===== src/rtl/comms_mutex_bank.sv =====
// ---------------------------------------------------------------------------
// comms_mutex_bank
//
// Bank of NUM_MUTEX hardware mutexes behind one Avalon-MM slave. The bank is
// shared by the Car2X communication CPUs.
//
// Each mutex has a 16-bit owner ID and a 16-bit value. A write takes effect
// only when the mutex is free (value == 0) or when the writer already owns
// it. The owner releases a mutex by writing value 0.
//
// Each mutex has its own lease counter. When a holder keeps a mutex for
// LEASE_LIMIT cycles without rewriting it, the bank releases the mutex by
// force and sets a sticky EXPIRED flag. That flag can raise a maskable,
// level-sensitive interrupt.
//
// Word address map (IDX_W = clog2(NUM_MUTEX)):
//   address[IDX_W] = 0 : MUTEX[address[IDX_W-1:0]]   {owner, value}
//   address[IDX_W] = 1 : control register selected by the low bits
//        0 RESET_FLAG   reads 1 after reset; any write clears it
//        1 LEASE_LIMIT  R/W, low LEASE_W bits
//        2 EXPIRED      sticky expiry flags, write-1-to-clear
//        3 IRQ_MASK     R/W, one enable bit per mutex
//        others         read 0, writes ignored
//
// Ports:
//   clk            system clock
//   reset          asynchronous reset, active-high
//   address        word address, IDX_W+1 bits
//   chipselect     slave select
//   read           read strobe (reads have no side effects)
//   write          write strobe
//   data_from_cpu  write data
//   data_to_cpu    read data, combinational (read latency 0)
//   irq            level interrupt, |(EXPIRED & IRQ_MASK)
// ---------------------------------------------------------------------------
module comms_mutex_bank #(
   parameter int NUM_MUTEX   = 4,
   parameter int LEASE_W     = 16,
   parameter int LEASE_RESET = 0
) (
   input  logic                          clk,
   input  logic                          reset,
   input  logic [$clog2(NUM_MUTEX):0]    address,
   input  logic                          chipselect,
   input  logic                          read,
   input  logic                          write,
   input  logic [31:0]                   data_from_cpu,
   output logic [31:0]                   data_to_cpu,
   output logic                          irq
);

   localparam int IDX_W = $clog2(NUM_MUTEX);

   localparam logic [IDX_W-1:0] REG_RESET_FLAG  = IDX_W'(0);
   localparam logic [IDX_W-1:0] REG_LEASE_LIMIT = IDX_W'(1);
   localparam logic [IDX_W-1:0] REG_EXPIRED     = IDX_W'(2);
   localparam logic [IDX_W-1:0] REG_IRQ_MASK    = IDX_W'(3);

   logic [15:0]          owner [NUM_MUTEX];
   logic [15:0]          value [NUM_MUTEX];
   logic [LEASE_W-1:0]   cnt   [NUM_MUTEX];

   logic                 reset_flag;
   logic [LEASE_W-1:0]   lease_limit;
   logic [NUM_MUTEX-1:0] expired;
   logic [NUM_MUTEX-1:0] irq_mask;

   logic                 wr_en;
   logic                 ctrl_wr;
   logic [IDX_W-1:0]     idx;
   logic [NUM_MUTEX-1:0] accept;
   logic [NUM_MUTEX-1:0] expire;
   logic [NUM_MUTEX-1:0] expired_clr;

   // Reads have no side effects, so the read strobe does not change any state.
   logic unused_read;
   assign unused_read = read;

   assign wr_en   = chipselect & write;
   assign idx     = address[IDX_W-1:0];
   assign ctrl_wr = wr_en & address[IDX_W];

   // A write is accepted when the mutex is free or the writer already owns it.
   // A lease expires when the counter is at its last cycle and no accepted
   // write hits that mutex in the same cycle. The write wins that race, so the
   // owner can always renew on the final cycle.
   always_comb begin
      accept = '0;
      expire = '0;
      for (int i = 0; i < NUM_MUTEX; i++) begin
         accept[i] = wr_en && !address[IDX_W] && (idx == IDX_W'(i)) &&
                     ((value[i] == 16'h0000) || (owner[i] == data_from_cpu[31:16]));
         expire[i] = !accept[i] && (value[i] != 16'h0000) &&
                     (cnt[i] == LEASE_W'(1));
      end
   end

   always_comb begin
      expired_clr = '0;
      if (ctrl_wr && (idx == REG_EXPIRED)) begin
         expired_clr = data_from_cpu[NUM_MUTEX-1:0];
      end
   end

   // Mutex state and lease counters.
   // The counter reloads from the LEASE_LIMIT value in force at acquire time,
   // so a later change to LEASE_LIMIT leaves running leases alone. A limit of
   // 0 loads a 0 counter, which never reaches the expiry value of 1.
   always_ff @(posedge clk or posedge reset) begin
      if (reset) begin
         for (int i = 0; i < NUM_MUTEX; i++) begin
            owner[i] <= '0;
            value[i] <= '0;
            cnt[i]   <= '0;
         end
      end else begin
         for (int i = 0; i < NUM_MUTEX; i++) begin
            if (accept[i]) begin
               owner[i] <= data_from_cpu[31:16];
               value[i] <= data_from_cpu[15:0];
               if (data_from_cpu[15:0] != 16'h0000) begin
                  cnt[i] <= lease_limit;
               end else begin
                  cnt[i] <= '0;
               end
            end else if (expire[i]) begin
               owner[i] <= '0;
               value[i] <= '0;
               cnt[i]   <= '0;
            end else if ((value[i] != 16'h0000) && (cnt[i] != '0)) begin
               cnt[i] <= cnt[i] - LEASE_W'(1);
            end
         end
      end
   end

   // Control registers.
   // In EXPIRED, a set from a new expiry takes priority over a
   // write-1-to-clear of the same bit in the same cycle.
   always_ff @(posedge clk or posedge reset) begin
      if (reset) begin
         reset_flag  <= 1'b1;
         lease_limit <= LEASE_W'(LEASE_RESET);
         expired     <= '0;
         irq_mask    <= '0;
      end else begin
         if (ctrl_wr) begin
            case (idx)
               REG_RESET_FLAG:  reset_flag  <= 1'b0;
               REG_LEASE_LIMIT: lease_limit <= data_from_cpu[LEASE_W-1:0];
               REG_IRQ_MASK:    irq_mask    <= data_from_cpu[NUM_MUTEX-1:0];
               default: ;
            endcase
         end
         expired <= (expired & ~expired_clr) | expire;
      end
   end

   assign irq = |(expired & irq_mask);

   // Read mux. The output is combinational, so a read in the same cycle as a
   // write returns the value from before that write.
   always_comb begin
      data_to_cpu = '0;
      if (!address[IDX_W]) begin
         data_to_cpu = {owner[idx], value[idx]};
      end else begin
         case (idx)
            REG_RESET_FLAG:  data_to_cpu = {31'd0, reset_flag};
            REG_LEASE_LIMIT: data_to_cpu = 32'(lease_limit);
            REG_EXPIRED:     data_to_cpu = 32'(expired);
            REG_IRQ_MASK:    data_to_cpu = 32'(irq_mask);
            default:         data_to_cpu = '0;
         endcase
      end
   end

endmodule


===== config.mk =====
export PLATFORM = ihp-sg13g2
export DESIGN_NAME = comms_mutex_bank
export DESIGN_NICKNAME = d
export VERILOG_FILES = /design/src/rtl/comms_mutex_bank.sv
export SDC_FILE = /design/constraint.sdc
export NUM_CORES = 1
export LEC_CHECK = 0
export BUFFER_PORTS_ARGS = -buffer_cell sg13g2_buf_2
export CORE_ASPECT_RATIO = 0.8
export CORE_MARGIN = 18
export CORE_UTILIZATION = 32
export DETAILED_ROUTE_END_ITERATION = 8
export PLACE_DENSITY = 0.46
export REMOVE_ABC_BUFFERS = 1
export SYNTH_ARGS = -nofsm -noshare
export SYNTH_HDL_FRONTEND = slang
export SYNTH_SLANG_ARGS = --single-unit

===== constraint.sdc =====
create_clock -name clk -period 6.85 [get_ports clk]
set_clock_uncertainty 0.05 [all_clocks]
set_input_delay 1.0275 -clock clk [delete_from_list [all_inputs] [get_ports clk]]
set_output_delay 1.0275 -clock clk [all_outputs]
set_load 0.005 [all_outputs]

* Word-level counts from Yosys, hierarchy flattened *
Cells that the tools add are included.

word-level totals
  flip-flop bits (word level) = 217
  bits of input ports = 40
  output and inout port bits = 33
  word-level logic and storage cells = 130

operators by class
  add/subtract/negate cells = 4
  order comparisons = 1
  eq/ne operators = 11
  multiplexer cells = 34
  bitwise gates (word level) = 7
  reduce and logical (&&, ||, !) cells = 57

operators by type and width
  cell                                                                   count
  16-bit two-way mux                                                     29
  16-bit nonzero test                                                    9
  32-bit case mux with 4 select lines                                    1
  16-bit binary-select mux with 2-bit select                             2
  16-bit by 1-bit == test with 1-bit output (second input constant)      4
  16-bit == test                                                         4
  16-bit logical NOT                                                     4
  16-bit by 1-bit subtractor with 16-bit output (second input constant)  4
  32-bit two-way mux                                                     1
  1-bit logical AND                                                      22
  3-bit nonzero test                                                     4
  4-bit bitwise AND                                                      2
  2-bit nonzero test                                                     4
  2-bit AND reduction                                                    3
  1-bit logical NOT                                                      5
  2-bit == test (second input constant)                                  2
  1-bit logical OR                                                       4
  4-bit two-way mux                                                      1
  4-bit NOT                                                              1
  4-bit OR                                                               1
  4-bit OR reduction                                                     1
  3-bit >= comparator (second input constant)                            1
  2-bit NOT with 3-bit output                                            1
  1-bit bitwise AND                                                      2
  other kinds (2)                                                        2

* Longest topological paths before layout *
Gate-level depths: netlist of run 1.

  depth after elaboration = 9
  mapped depth = 10
  mapped depth without buffers = 6

* Least setup slack after synthesis of run 1 *
No wires, ideal clock.

  kind = in2out
  from = input address[0]
  to = output data_to_cpu[17]
  arrival time = 1861 ps
  required time = 5773 ps
  path slack = 3912 ps
  stages on the path = 4
  path buffers = 2
  cell sequence = buf_4 buf_1 mux4_1 and2_1

on the way
  cells in the longest elaborated chain, start to end = 5

RTL lines
  element                                                line  RTL
  from (decl)                                            43    input logic [$clog2(NUM_MUTEX):0] address,
  2-bit NOT with 3-bit output (implied by the code)      166   data_to_cpu = {owner[idx], value[idx]};
  16-bit binary-select mux with 2-bit select             166
  16-bit two-way mux (implied by the code) (2 in a row)  166
  32-bit two-way mux                                     165   if (!address[IDX_W]) begin
  to (decl)                                              48    output logic [31:0] data_to_cpu,

No other way between the ends. The select of a mux whose other input is x is not followed.

* Worst setup path in the final report of run 1 *
  from = input data_from_cpu[18]
  to = register owner[56] (netlist name)

on the way
  cells in the longest elaborated chain, start to end = 7
  elaborated cells on any way between the ends = 8
  classes of those cells = 1 x eq/ne; 1 x mux; 6 x reduce/logical

RTL lines
  element                          line  RTL
  from (decl)                      47    input logic [31:0] data_from_cpu,
  16-bit == test (*)               92    ((value[i] == 16'h0000) || (owner[i] == data_from_cpu[31:16]));
  1-bit logical OR (*)             92
  1-bit logical AND (*)            91    accept[i] = wr_en && !address[IDX_W] && (idx == IDX_W'(i)) &&
  1-bit logical NOT                93    expire[i] = !accept[i] && (value[i] != 16'h0000) &&
  1-bit logical AND (2 in a row)   93
  2-bit nonzero test (no line)     n/a
  to (signal, indexed assignment)  119   owner[i] <= data_from_cpu[31:16];
  to (decl)                        59    logic [15:0] owner [NUM_MUTEX];

Every way passes the cells marked *; elsewhere a longest branch is shown, timed or not.
A chain may end at the register's enable or synchronous reset.

==> results.md, run 1 <==
- Vias per cell: ~6.6
- Synthesized cell area: roughly 23,000 sq um
- CTS tree: built
- R2R Path End: owner[16]
- Max Slew Vio Count: 0
- CP required: between 6 and 7 ns
- Final hold vios: 0
- Worst slack at placement: between 3 and 4 ns
- Root buffer cell: buf_16
- Initial DRC count: about 430
- Setup tns final: 0 ns
- Syn_area_per_cell: ~16 sq um
- Number of tap instances: 0
- #FFs+latches synth: between 200 and 250
- Power Density: 130 nW/um^2
- RSZ-0062 raised after global routing: no
- Vias in the first global route: between 10,000 and 15,000
- Worst setup margin: roughly 3.3 ns
- Utilization after layout: roughly 35%
- Hold EP: reset_flag
- Register area share after synthesis: 46.4%
- Hpwl dp: around 42,000 microns
- Fin crit period: ~3.6 ns
- Initial antenna violation count: 0
- Mux cell area share after synthesis: roughly 7%
- P_int: between 0.002 and 0.003 W
- Cell count after synthesis: 1,395
- # DRC: 0
- Reg2reg start: value[24]
- Register area: about 11,000 sq um
- # rows: 63
- Maxcap violations: 0
- Share of post-route cells with drive strength above 1: approximately 8.0%
- Total power: approximately 0.0032 W
- Xor/xnor share of the synthesized area: 6.14%
- Worst relative slew slack: between 70% and 80%
- Synth unique cells: 38
- DIE AREA: approximately 90,000 sq um
- Detail Route Antenna Nets: 0
- Leak: a little over 3000 nW
- Critical path capture point type: register
- Clock sink total: 217
- Nets: approximately 1,500
- Worst-case vdd ir drop: approximately 0.0026 V
- Largest family of logic cells by synthesized area: simple AND/OR/NAND/NOR gates
- HP Start: reset_flag
- Wire length per cell: roughly 36 microns
- Overall Global Routing Usage: between 7 and 8%
- Max frequency: 280 MHz
- CP Class: in2reg
- Post-route cell area: between 20,000 and 25,000 sq um
- Reg clk slew, reported paths: ~0.030 ns
- Dpl cell area: around 23,000 sq um
- Max-fanout violation count: 0
- Endpoints failing setup: 0
- Final GP Congestion: around 0.46
- Clk pwr share: a little over a third
- Num CTS Buffers: 33
- Post-synthesis simple-gate area fraction: between 20% and 30%
- Combinational Power Share: ~8.6%
- PortBufs: 71
- Status: finished clean
- CP Max Fanout: 8
- Area of the multi-input gates: roughly 11,000 sq um
- Overflow after GRT: 0
- Vias: between 9,000 and 10,000
- Top-Level Pins: 73
- First-pass GRT wire length: around 80,000 microns
- Worst skew pair latency: roughly 0.26 ns
- CTS-repair resized insts: 0
- Hold path depth: 1
- Tcrit/Tclk final: between 50% and 60%
- Die H: between 200 and 300 microns
- Switching Fraction: 19.2%
- Hold crit path type: reg2reg
- Layout area overhead: 7.37%
- R2R depth: 9
- Initial Utilization: around 32%
- Filler instances: 4,653
- Core area: about 71,000 sq um
- Post-synthesis compound-gate area fraction: about an eighth
- Antenna Cells: 0
- WL final: approximately 54,000 microns
- Clock Path Buffers: 3
- CP Launch Type: input port
- Sequential share of power: a little under three fifths
- # Post-CTS Setup Buffers: 0
- CTS Hold Bufs: 0
- Crit path DAT: ~3.7 ns
- Largest net degree at the start of global routing: 9
- P_sw: just over 0.0006 W
- Number of synthesis warnings: 1
- Worst Max-Slew Pin Slew: ~0.63 ns
- Register-to-register setup slack: about 4.0 ns
- Most used DFF post-synth: dfrbpq_1
- CTS HTree Levels: 2
- Pre-antenna DRT Iters: 4
- Die width: 335 microns
-- layout make-up --
cell class / count / share of cell area (%)
repair buffers: 214 / 6.83
clock buffers: 34 / 6.26
multi-input cells: 1014 / 43.3
clock inverters: 1 / 0.0221
inverters: 18 / 0.398
flip-flops and latches: 217 / 43.2
-- metrics by stage --
step           instances  hold slack (ns)
2_1_floorplan       1249            0.215
3_3_place_gp        1463            0.228
3_5_place_dp        1463            0.227
4_1_cts             1498            0.233
5_1_grt             1498            0.238
6_report            1498            0.232
-- cell families after synthesis --
kind of cell,Yosys count
AND/OR/NAND/NOR,577
XOR/XNOR,97
AO/OA/AOI/OAI,278
flip-flops,217
buffers and inverters,164
multiplexers,62
-- state kept, by name, indices dropped and copies added, names as in the netlist --
signal,cells
value,64
reset_flag,1
cnt,64
expired,4
owner,64
irq_mask,4
lease_limit,16
-- worst max-delay path: stages --
cell and delay (ns):
buf_2 0.12, xor2_1 0.13, nor4_1 0.38, nand4_1 0.54, a21oi_2 0.27, buf_1 0.20
buf_1 0.16, buf_1 0.18, buf_1 0.16, buf_1 0.15, buf_1 0.19, nand2_1 0.09
o21ai_1 0.04
-- cells in the mapped netlist (10+ instances only) --
| library cell | instances | area, sq um |
|---|---|---|
| nand2b_1 | 10 | 90.7 |
| nor3_1 | 17 | 154 |
| nand3_1 | 28 | 254 |
| a21oi_1 | 20 | 181 |
| inv_1 | 18 | 98.0 |
| mux4_1 | 23 | 876 |
| buf_1 | 49 | 356 |
| nor2b_1 | 12 | 109 |
| buf_4 | 37 | 537 |
| nand4_1 | 19 | 207 |
| or3_1 | 16 | 203 |
| and2_1 | 35 | 318 |
| a21o_1 | 11 | 140 |
| mux2_1 | 39 | 708 |
| xor2_1 | 81 | 1180 |
| o21ai_1 | 210 | 1910 |
| nor2_1 | 36 | 261 |
| buf_2 | 53 | 481 |
| nand3b_1 | 16 | 203 |
| dfrbpq_1 | 217 | 10600 |
| nand2_1 | 312 | 2260 |
| a221oi_1 | 12 | 174 |
| nor4_1 | 45 | 490 |
| a22oi_1 | 22 | 239 |
| xnor2_1 | 16 | 232 |
-- power groups by stage --
stage                     clock (W)  sequential (W)  combinational (W)
after floorplan                   0         0.00180           0.000179
after global placement            0         0.00181           0.000279
after detailed placement          0         0.00181           0.000280
after CTS                   0.00113         0.00180           0.000281
after global routing        0.00118         0.00181           0.000308
final                       0.00113         0.00180           0.000276
-- cell usage in the layout, fill, tap and decap left out --
master / instances
nand3b_1: 16
nand2_2: 2
or4_1: 3
dfrbpq_1: 217
o21ai_1: 210
or3_1: 16
and2_1: 35
or2_2: 1
nor2b_2: 1
a21o_1: 11
a221oi_1: 12
or3_2: 1
xor2_1: 81
a21oi_1: 20
nand2b_1: 10
or2_1: 5
buf_16: 34
and3_1: 4
buf_2: 71
nor3_2: 1
inv_1: 19
nor2_2: 1
a22oi_1: 22
mux2_1: 39
nor2b_1: 12
and4_1: 7
nor2_1: 36
buf_1: 143
nand4_1: 19
nor4_2: 5
a21oi_2: 3
xnor2_1: 16
nor3_1: 17
mux4_1: 23
nand3_1: 28
nand2_1: 312
nor4_1: 45
-- worst max path at each step --
| stage | start | end | slack [ns] | depth (start not counted) |
|---|---|---|---|---|
| 6_report | data_from_cpu[18] | owner[56] | 3.27 | 13 |
| 5_1_grt | data_from_cpu[18] | owner[56] | 3.00 | 13 |
| 4_1_cts | address[0] | data_to_cpu[1] | 3.27 | 8 |
| 3_5_place_dp | data_from_cpu[18] | owner[56] | 3.05 | 13 |
| 3_3_place_gp | data_from_cpu[18] | owner[56] | 3.08 | 13 |
| 2_1_floorplan | reset | cnt[0] | 1.89 | 1 |
-- layer usage --
layer	GRT usage (%)	routed length, microns	part of all wire [%]
Metal2	15.9	25400	47
Metal3	14.2	27900	52
Metal4	0	364	0.68
Metal5	0	0	0
Power figures use the tool's default switching activity.
==> run 2: changes to the inputs <==
==> constraint.sdc (replaced) <==
create_clock -name clk -period 3.7 [get_ports clk]
set_clock_uncertainty 0.05 [all_clocks]
set_input_delay 0.555 -clock clk [delete_from_list [all_inputs] [get_ports clk]]
set_output_delay 0.555 -clock clk [all_outputs]
set_load 0.005 [all_outputs]
==> results.md, run 2 (same netlist as run 1, synthesis figures left out) <==
- Status: finished clean
- CP max stage delay: 0.55 ns (about the same)
- Hold path depth: 1 (unchanged)
- Vias: 10,024 (+1.9%)
- Post-route cell area: 24,700 sq um (+0.50%)
- Tcrit/Tclk final: 73.5%
- Crit-path cells: buf_2, xor2_1, nor4_1, nand4_1, a21oi_2, buf_2, buf_2, buf_1, nand2_1, o21ai_1
- CP Max Fanout: 8 (unchanged)
- Core area: 71,200 sq um (unchanged)
- Reg clk slew, reported paths: 0.02 ns (about the same)
- Commonest cells after routing, fill and taps aside: nand2_1, dfrbpq_1, o21ai_1
- Clock sink total: 217 (unchanged)
- Dpl cell area: 23,200 sq um (+0.53%)
- Final hold vios: 0 (unchanged)
- # DRC: 0 (unchanged)
- Vias per cell: 6.63 (+0.94%)
- Power Density: 239 nW/um^2 (+84%)
- CP Launch Type: input port
- Critical path capture point type: register
- First-pass GRT wire length: 80,500 microns (+0.83%)
- Crit path DAT: 2.79 ns (-0.86 ns)
- Crit-path leading delay family: simple AND/OR/NAND/NOR gates
- Total power: 0.00592 W (+85%)
- Worst Max-Slew Pin Slew: 1.03 ns (+0.403 ns)
- Metal2 WL: 24,900 microns (-2.2%)
- DIE AREA: 92,400 sq um (unchanged)
- Final Non-Filler Cells: 1,512 (+0.93%)
- Largest net degree at the start of global routing: 9 (unchanged)
- R2R depth: 8 (-1)
- Worst path slowest cell: nand4_1
- Hpwl dp: 42,400 microns (+1.3%)
- Worst relative slew slack: 58.9% (-16 points)
- Num CTS Buffers: 33 (unchanged)
- Hold WS: 0.237 ns (+0.00480 ns)
- PortBufs: 71 (unchanged)
- Fin crit period: between 2 and 3 ns
- Share of post-route cells with drive strength above 1: 8.53% (+0.52 points)
- Nets: 1,552 (+0.91%)
- Buf/Inv on CP: 4 (-3)
- Number of tap instances: 0 (unchanged)
- Antenna Cells: 0 (unchanged)
- # rows: 63 (unchanged)
- Cells after DPL: 1,477 (+0.96%)
- Detail Route Antenna Nets: 0 (unchanged)
- Max Slew Vio Count: 0 (unchanged)
- Initial antenna violation count: 0 (unchanged)
- CP Class: in2reg
- Initial Utilization: 32.2% (unchanged)
- Utilization after layout: 34.8% (+0.17 points)
- Root buffer cell: buf_16
- CTS tree: built
- Initial DRC count: 443 (+3.5%)
- WL final: 54,600 microns (+1.7%)
- Hold crit path type: reg2reg
- Endpoints failing setup: 0 (unchanged)
- Worst skew pair latency: 0.26 ns (about the same)
- Filler instances: 4,572 (-1.7%)
- CTS Hold Bufs: 0 (unchanged)
- Worst-case vdd ir drop: 0.00497 V (+88%)
- Final GP Congestion: 0.464 (-0.13%)
- CTS-repair resized insts: 0 (unchanged)
- RSZ-0062 raised after global routing: no
- Vias in the first global route: 10,592 (+0.78%)
- CP required: 3.78 ns (-3.14 ns)
- Maxcap violations: 0 (unchanged)
- Pre-antenna DRT Iters: 4 (unchanged)
- Most frequent CP cell: buf_2
- Wire length per cell: 36.1 microns (+0.76%)
- Overflow after GRT: 0 (unchanged)
- Max-fanout violation count: 0 (unchanged)
- Most common cell after layout, fill and taps aside: nand2_1
- # Post-CTS Setup Buffers: 0 (unchanged)
- Metal4 WL: 488 microns (+34%)
- Largest registers: cnt x64, owner x64, value x64
- Routed wl Metal3: 29,300 microns (+4.9%)
- CTS HTree Levels: 2 (unchanged)
- Overall Global Routing Usage: 7.61% (+0.094 points)
- Die H: 275 microns (unchanged)
- Worst path depth: 10 (-3)
- Max frequency: 368 MHz
- Top-Level Pins: 73 (unchanged)
- Die width: 335 microns (unchanged)
- Layout area overhead: 7.91%
- Clock Path Buffers: 3 (unchanged)
- Leak: 3040 nW (+0.31%)
run 2: cell types whose count changed in the layout (fill, tap and decap cells not counted), sizes merged:
cell / previous run / this run
buf: 248 / 262
run 2: metrics by stage:
step                      TNS [ns]  setup slack, ns
after global placement           0            0.617
final                            0            0.982
after detailed placement         0            0.651
after CTS                        0            0.929
after floorplan            -170.81           -0.787
after global routing             0            0.775
run 2: cell type report:
type	count	area, sq um	share of cell area, %
multi-input combinational	1014	10700	43.1
sequential	217	10600	43.0
timing repair buffer	228	1810	7.29
clock buffer	34	1540	6.23
inverter	18	98.0	0.396
clock inverter	1	5.44	0.0220
run 2: path summary, 6_finish.rpt:
check | from | endpoint | slack (ns)
max in group asynchronous | reset | owner[27] | 1.92
worst min-delay path | reset_flag | reset_flag | 0.24
worst min register to register | reset_flag | reset_flag | 0.24
worst max-delay path | data_from_cpu[28] | owner[58] | 0.98
min in group asynchronous | reset | cnt[45] | 0.67
worst max register to register | owner[23] | owner[23] | 1.20
run 2: per-layer routing:
layer,vias to the layer above,share of wire (%),global-route usage [%]
Metal4,0,0.89,0
Metal2,4717,46,15.4
Metal3,97,54,15.0
Metal1,5210,-,-
Metal5,-,0,0
run 2: worst reg2reg max path: stages (launching register included):
cell	delay, ns
dfrbpq_1	0.21
xor2_1	0.12
nor4_1	0.34
nand4_1	0.53
a21oi_1	0.47
buf_1	0.28
buf_1	0.23
nand2_1	0.09
o21ai_1	0.05
run 2: power by group:
group          switching (W)  internal, W  total, W
logic               0.000271     0.000244  0.000515
registers           0.000131      0.00320   0.00333
clock network       0.000733      0.00134   0.00207
total                0.00114      0.00478   0.00592
==> run 3: changes to the inputs <==
--- a/config.mk
+++ b/config.mk
@@ -5,12 +5,13 @@
 export SDC_FILE = /design/constraint.sdc
 export NUM_CORES = 1
 export LEC_CHECK = 0
+export ABC_AREA = 1
 export BUFFER_PORTS_ARGS = -buffer_cell sg13g2_buf_2
 export CORE_ASPECT_RATIO = 0.8
 export CORE_MARGIN = 18
 export CORE_UTILIZATION = 32
 export DETAILED_ROUTE_END_ITERATION = 8
-export PLACE_DENSITY = 0.46
+export PLACE_DENSITY = 0.48
 export REMOVE_ABC_BUFFERS = 1
 export SYNTH_ARGS = -nofsm -noshare
 export SYNTH_HDL_FRONTEND = slang
==> constraint.sdc (replaced) <==
create_clock -name clk -period 2.3 [get_ports clk]
set_clock_uncertainty 0.05 [all_clocks]
set_input_delay 0.345 -clock clk [delete_from_list [all_inputs] [get_ports clk]]
set_output_delay 0.345 -clock clk [all_outputs]
set_load 0.005 [all_outputs]
==> results.md, run 3 <==
- Synth area leaders: dfrbpq_1, nand2_1, nand3_1
- P_sw: 0.00445 W (+290%)
- Clock sink total: 217 (unchanged)
- CP max stage delay: 0.45 ns (-0.10 ns)
- Synthesized cell area: 23,000 sq um (+0.46%)
- Worst Max-Slew Pin Slew: 0.482 ns (-0.548 ns)
- Max Slew Vio Count: 0 (unchanged)
- PortBufs: 71 (unchanged)
- Worst skew pair latency: 0.26 ns (about the same)
- First-pass GRT wire length: 91,500 microns (+14%)
- Hpwl dp: 48,700 microns (+15%)
- Worst setup margin: 0.221 ns (-0.761 ns)
- Crit-path leading delay family: simple AND/OR/NAND/NOR gates
- Syn_area_per_cell: 14.1 sq um (-14%)
- Endpoints failing setup: 0 (unchanged)
- #FFs+latches synth: 217 (unchanged)
- Initial antenna violation count: 0 (unchanged)
- Overall Global Routing Usage: 8.57% (+0.96 points)
- Vias in the first global route: 12,278 (+16%)
- Antenna Cells: 0 (unchanged)
- Leak: 2930 nW (-3.7%)
- Total power: 0.0154 W (+160%)
- Crit path DAT: 2.15 ns (-0.64 ns)
- Cells after DPL: 1,810 (+23%)
- Maxcap violations: 0 (unchanged)
- Routed wl Metal3: 32,400 microns (+11%)
- CTS HTree Levels: 2 (unchanged)
- Final Non-Filler Cells: 1,845 (+22%)
- Buf/Inv on CP: 2 (-2)
- Most used DFF post-synth: dfrbpq_1
- Vias: 11,869 (+18%)
- Clk pwr share: 21.7% (-13 points)
- Max-fanout violation count: 0 (unchanged)
- Final hold vios: 0 (unchanged)
- Synth top area share: 46.1% (-0.21 points)
- Status: finished clean
- CP Launch Type: register
- Most common cell after layout, fill and taps aside: nand2_1
- Metal4 WL: 1070 microns (+120%)
- Clock Path Buffers: 3 (unchanged)
- Number of tap instances: 0 (unchanged)
- CP Class: reg2reg
- RSZ-0062 raised after global routing: no
- Sequential share of power: 51.2% (-5.1 points)
- Register area share after synthesis: 46.1% (-0.21 points)
- Tcrit/Tclk final: 90.4%
- Die width: 336 microns (+0.20%)
- Vias per cell: 6.43 (-3.0%)
- DIE AREA: 92,700 sq um (+0.40%)
- Reg clk slew, reported paths: 0.03 ns (about the same)
- Worst relative slew slack: 80.8% (+22 points)
- # Post-CTS Setup Buffers: 0 (unchanged)
- Commonest cells after routing, fill and taps aside: nand2_1, dfrbpq_1, nand3_1
- Top cells by count, synth: nand2_1, dfrbpq_1, nand3_1, o21ai_1, inv_1
- Largest registers: cnt x64, owner x64, value x64
- Final GP Congestion: 0.474 (+2.2%)
- Share of post-route cells with drive strength above 1: 10.2% (+1.7 points)
- Synth area leader: dfrbpq_1
- Setup tns final: 0 ns (unchanged)
- CTS tree: built
- Detail Route Antenna Nets: 0 (unchanged)
- Initial DRC count: 575 (+30%)
- Max frequency: 481 MHz
- Crit-path cells: nor4_1, nand4_1, and2_1, a21oi_1, buf_2, buf_1, nand2_1, o21ai_1
- Layout area overhead: 13.5%
- Combinational Power Share: 27.1% (+18 points)
- Initial Utilization: 32.3% (+0.096 points)
- Worst path slowest cell: nand4_1
- Core area: 71,300 sq um (+0.16%)
- Most common cell in the synthesized netlist: nand2_1
- CTS Hold Bufs: 0 (unchanged)
- Critical path capture point type: register
- Number of synthesis warnings: 1 (unchanged)
- Hold crit path type: in2reg
- Root buffer cell: buf_16
- Cell count after synthesis: 1,634 (+17%)
- Largest net degree at the start of global routing: 9 (unchanged)
- Worst-case vdd ir drop: 0.0236 V (+370%)
- Overflow after GRT: 0 (unchanged)
- Nets: 1,885 (+21%)
- Max layer used: Metal5
- Switching Fraction: 29.0% (+9.8 points)
- Worst slack at placement: 0.195 ns (-0.456 ns)
- Power Density: 588 nW/um^2 (+150%)
- Top-Level Pins: 73 (unchanged)
- Dpl cell area: 24,600 sq um (+6.1%)
- Synth unique cells: 31 (-18%)
- Metal2 WL: 28,000 microns (+13%)
- Fin crit period: slightly above 2 ns
- CTS-repair resized insts: 0 (unchanged)
- P_int: 0.0109 W (+130%)
- WL final: 61,500 microns (+13%)
- CP required: 2.37 ns (-1.41 ns)
- Num CTS Buffers: 33 (unchanged)
- Pre-antenna DRT Iters: 4 (unchanged)
- Die H: 276 microns (+0.20%)
- CP Max Fanout: 8 (unchanged)
- # rows: 63 (unchanged)
- # DRC: 0 (unchanged)
- Post-route cell area: 26,200 sq um (+5.7%)
- Wire length per cell: 33.3 microns (-7.8%)
==> run 3: changes by cell type in the layout (fill, tap and decap cells not counted), moves of 39 or more <==
cell	before	now
inv_1	19	100
a22oi_1	22	81
xor2_1	81	22
nand3_1	28	178
mux2_1	39	0
xnor2_1	16	59
nand4_1	19	68
nand2_1	312	438
==> run 3: final timing paths <==
kind                                    from     endpoint  slack [ns]  cells after the start
min reg2reg                       reset_flag   reset_flag        0.23                      1
min                        data_from_cpu[13]    value[45]        0.22                      3
max                                value[60]    owner[52]        0.22                      8
max reg2reg                        value[60]    owner[52]        0.22                      8
max in group asynchronous              reset  irq_mask[1]        1.16                      4
min in group asynchronous              reset    owner[38]        0.46                      2
==> run 3: worst reg2reg max path, delay by kind of cell (launching register included) <==
family / cells / stage delay, ns
buf+inv: 2 / 0.43
flops: 1 / 0.19
compound gates: 2 / 0.15
simple gates: 4 / 1.12
==> run 3: cell type report <==
type                    count  area [sq um]
multi-input cells        1193         10800
clock buffers              34          1540
repair buffers            300          2610
inverters                 100           546
clock inverters             1          5.44
fillers                  4708         45200
flip-flops and latches    217         10600
==> run 3: routing by layer <==
layer | track usage, % | up-vias
Metal1 | - | 6132
Metal2 | 17.8 | 5540
Metal3 | 16.5 | 193
Metal4 | 0 | 4
Metal5 | 0 | -
==> run 3: metrics by stage <==
| stage | utilization [%] | hold WS [ns] |
|---|---|---|
| after floorplan | - | 0.215 |
| after global placement | 34.5 | 0.229 |
| after detailed placement | 34.5 | 0.229 |
| after CTS | 36.7 | 0.178 |
| after global routing | 36.7 | 0.193 |
| final | 36.7 | 0.218 |
==> run 3: power by group through the flow <==
stage	Sequential, W	Clock, W	Combinational (W)
2_1_floorplan	0.00768	0	0.00277
3_3_place_gp	0.00790	0	0.00413
3_5_place_dp	0.00789	0	0.00415
4_1_cts	0.00785	0.00336	0.00417
5_1_grt	0.00798	0.00351	0.00470
6_report	0.00786	0.00334	0.00416
==> run 3: kinds of logic after synthesis <==
kind of cell / count (synthesis) / synth area share [%]
xor gates and xnor gates: 81 / 5.10
AOI/OAI and AO/OA: 288 / 12.1
and+or+nand+nor: 824 / 29.7
DFF: 217 / 46.1
buffers and inverters: 224 / 6.92
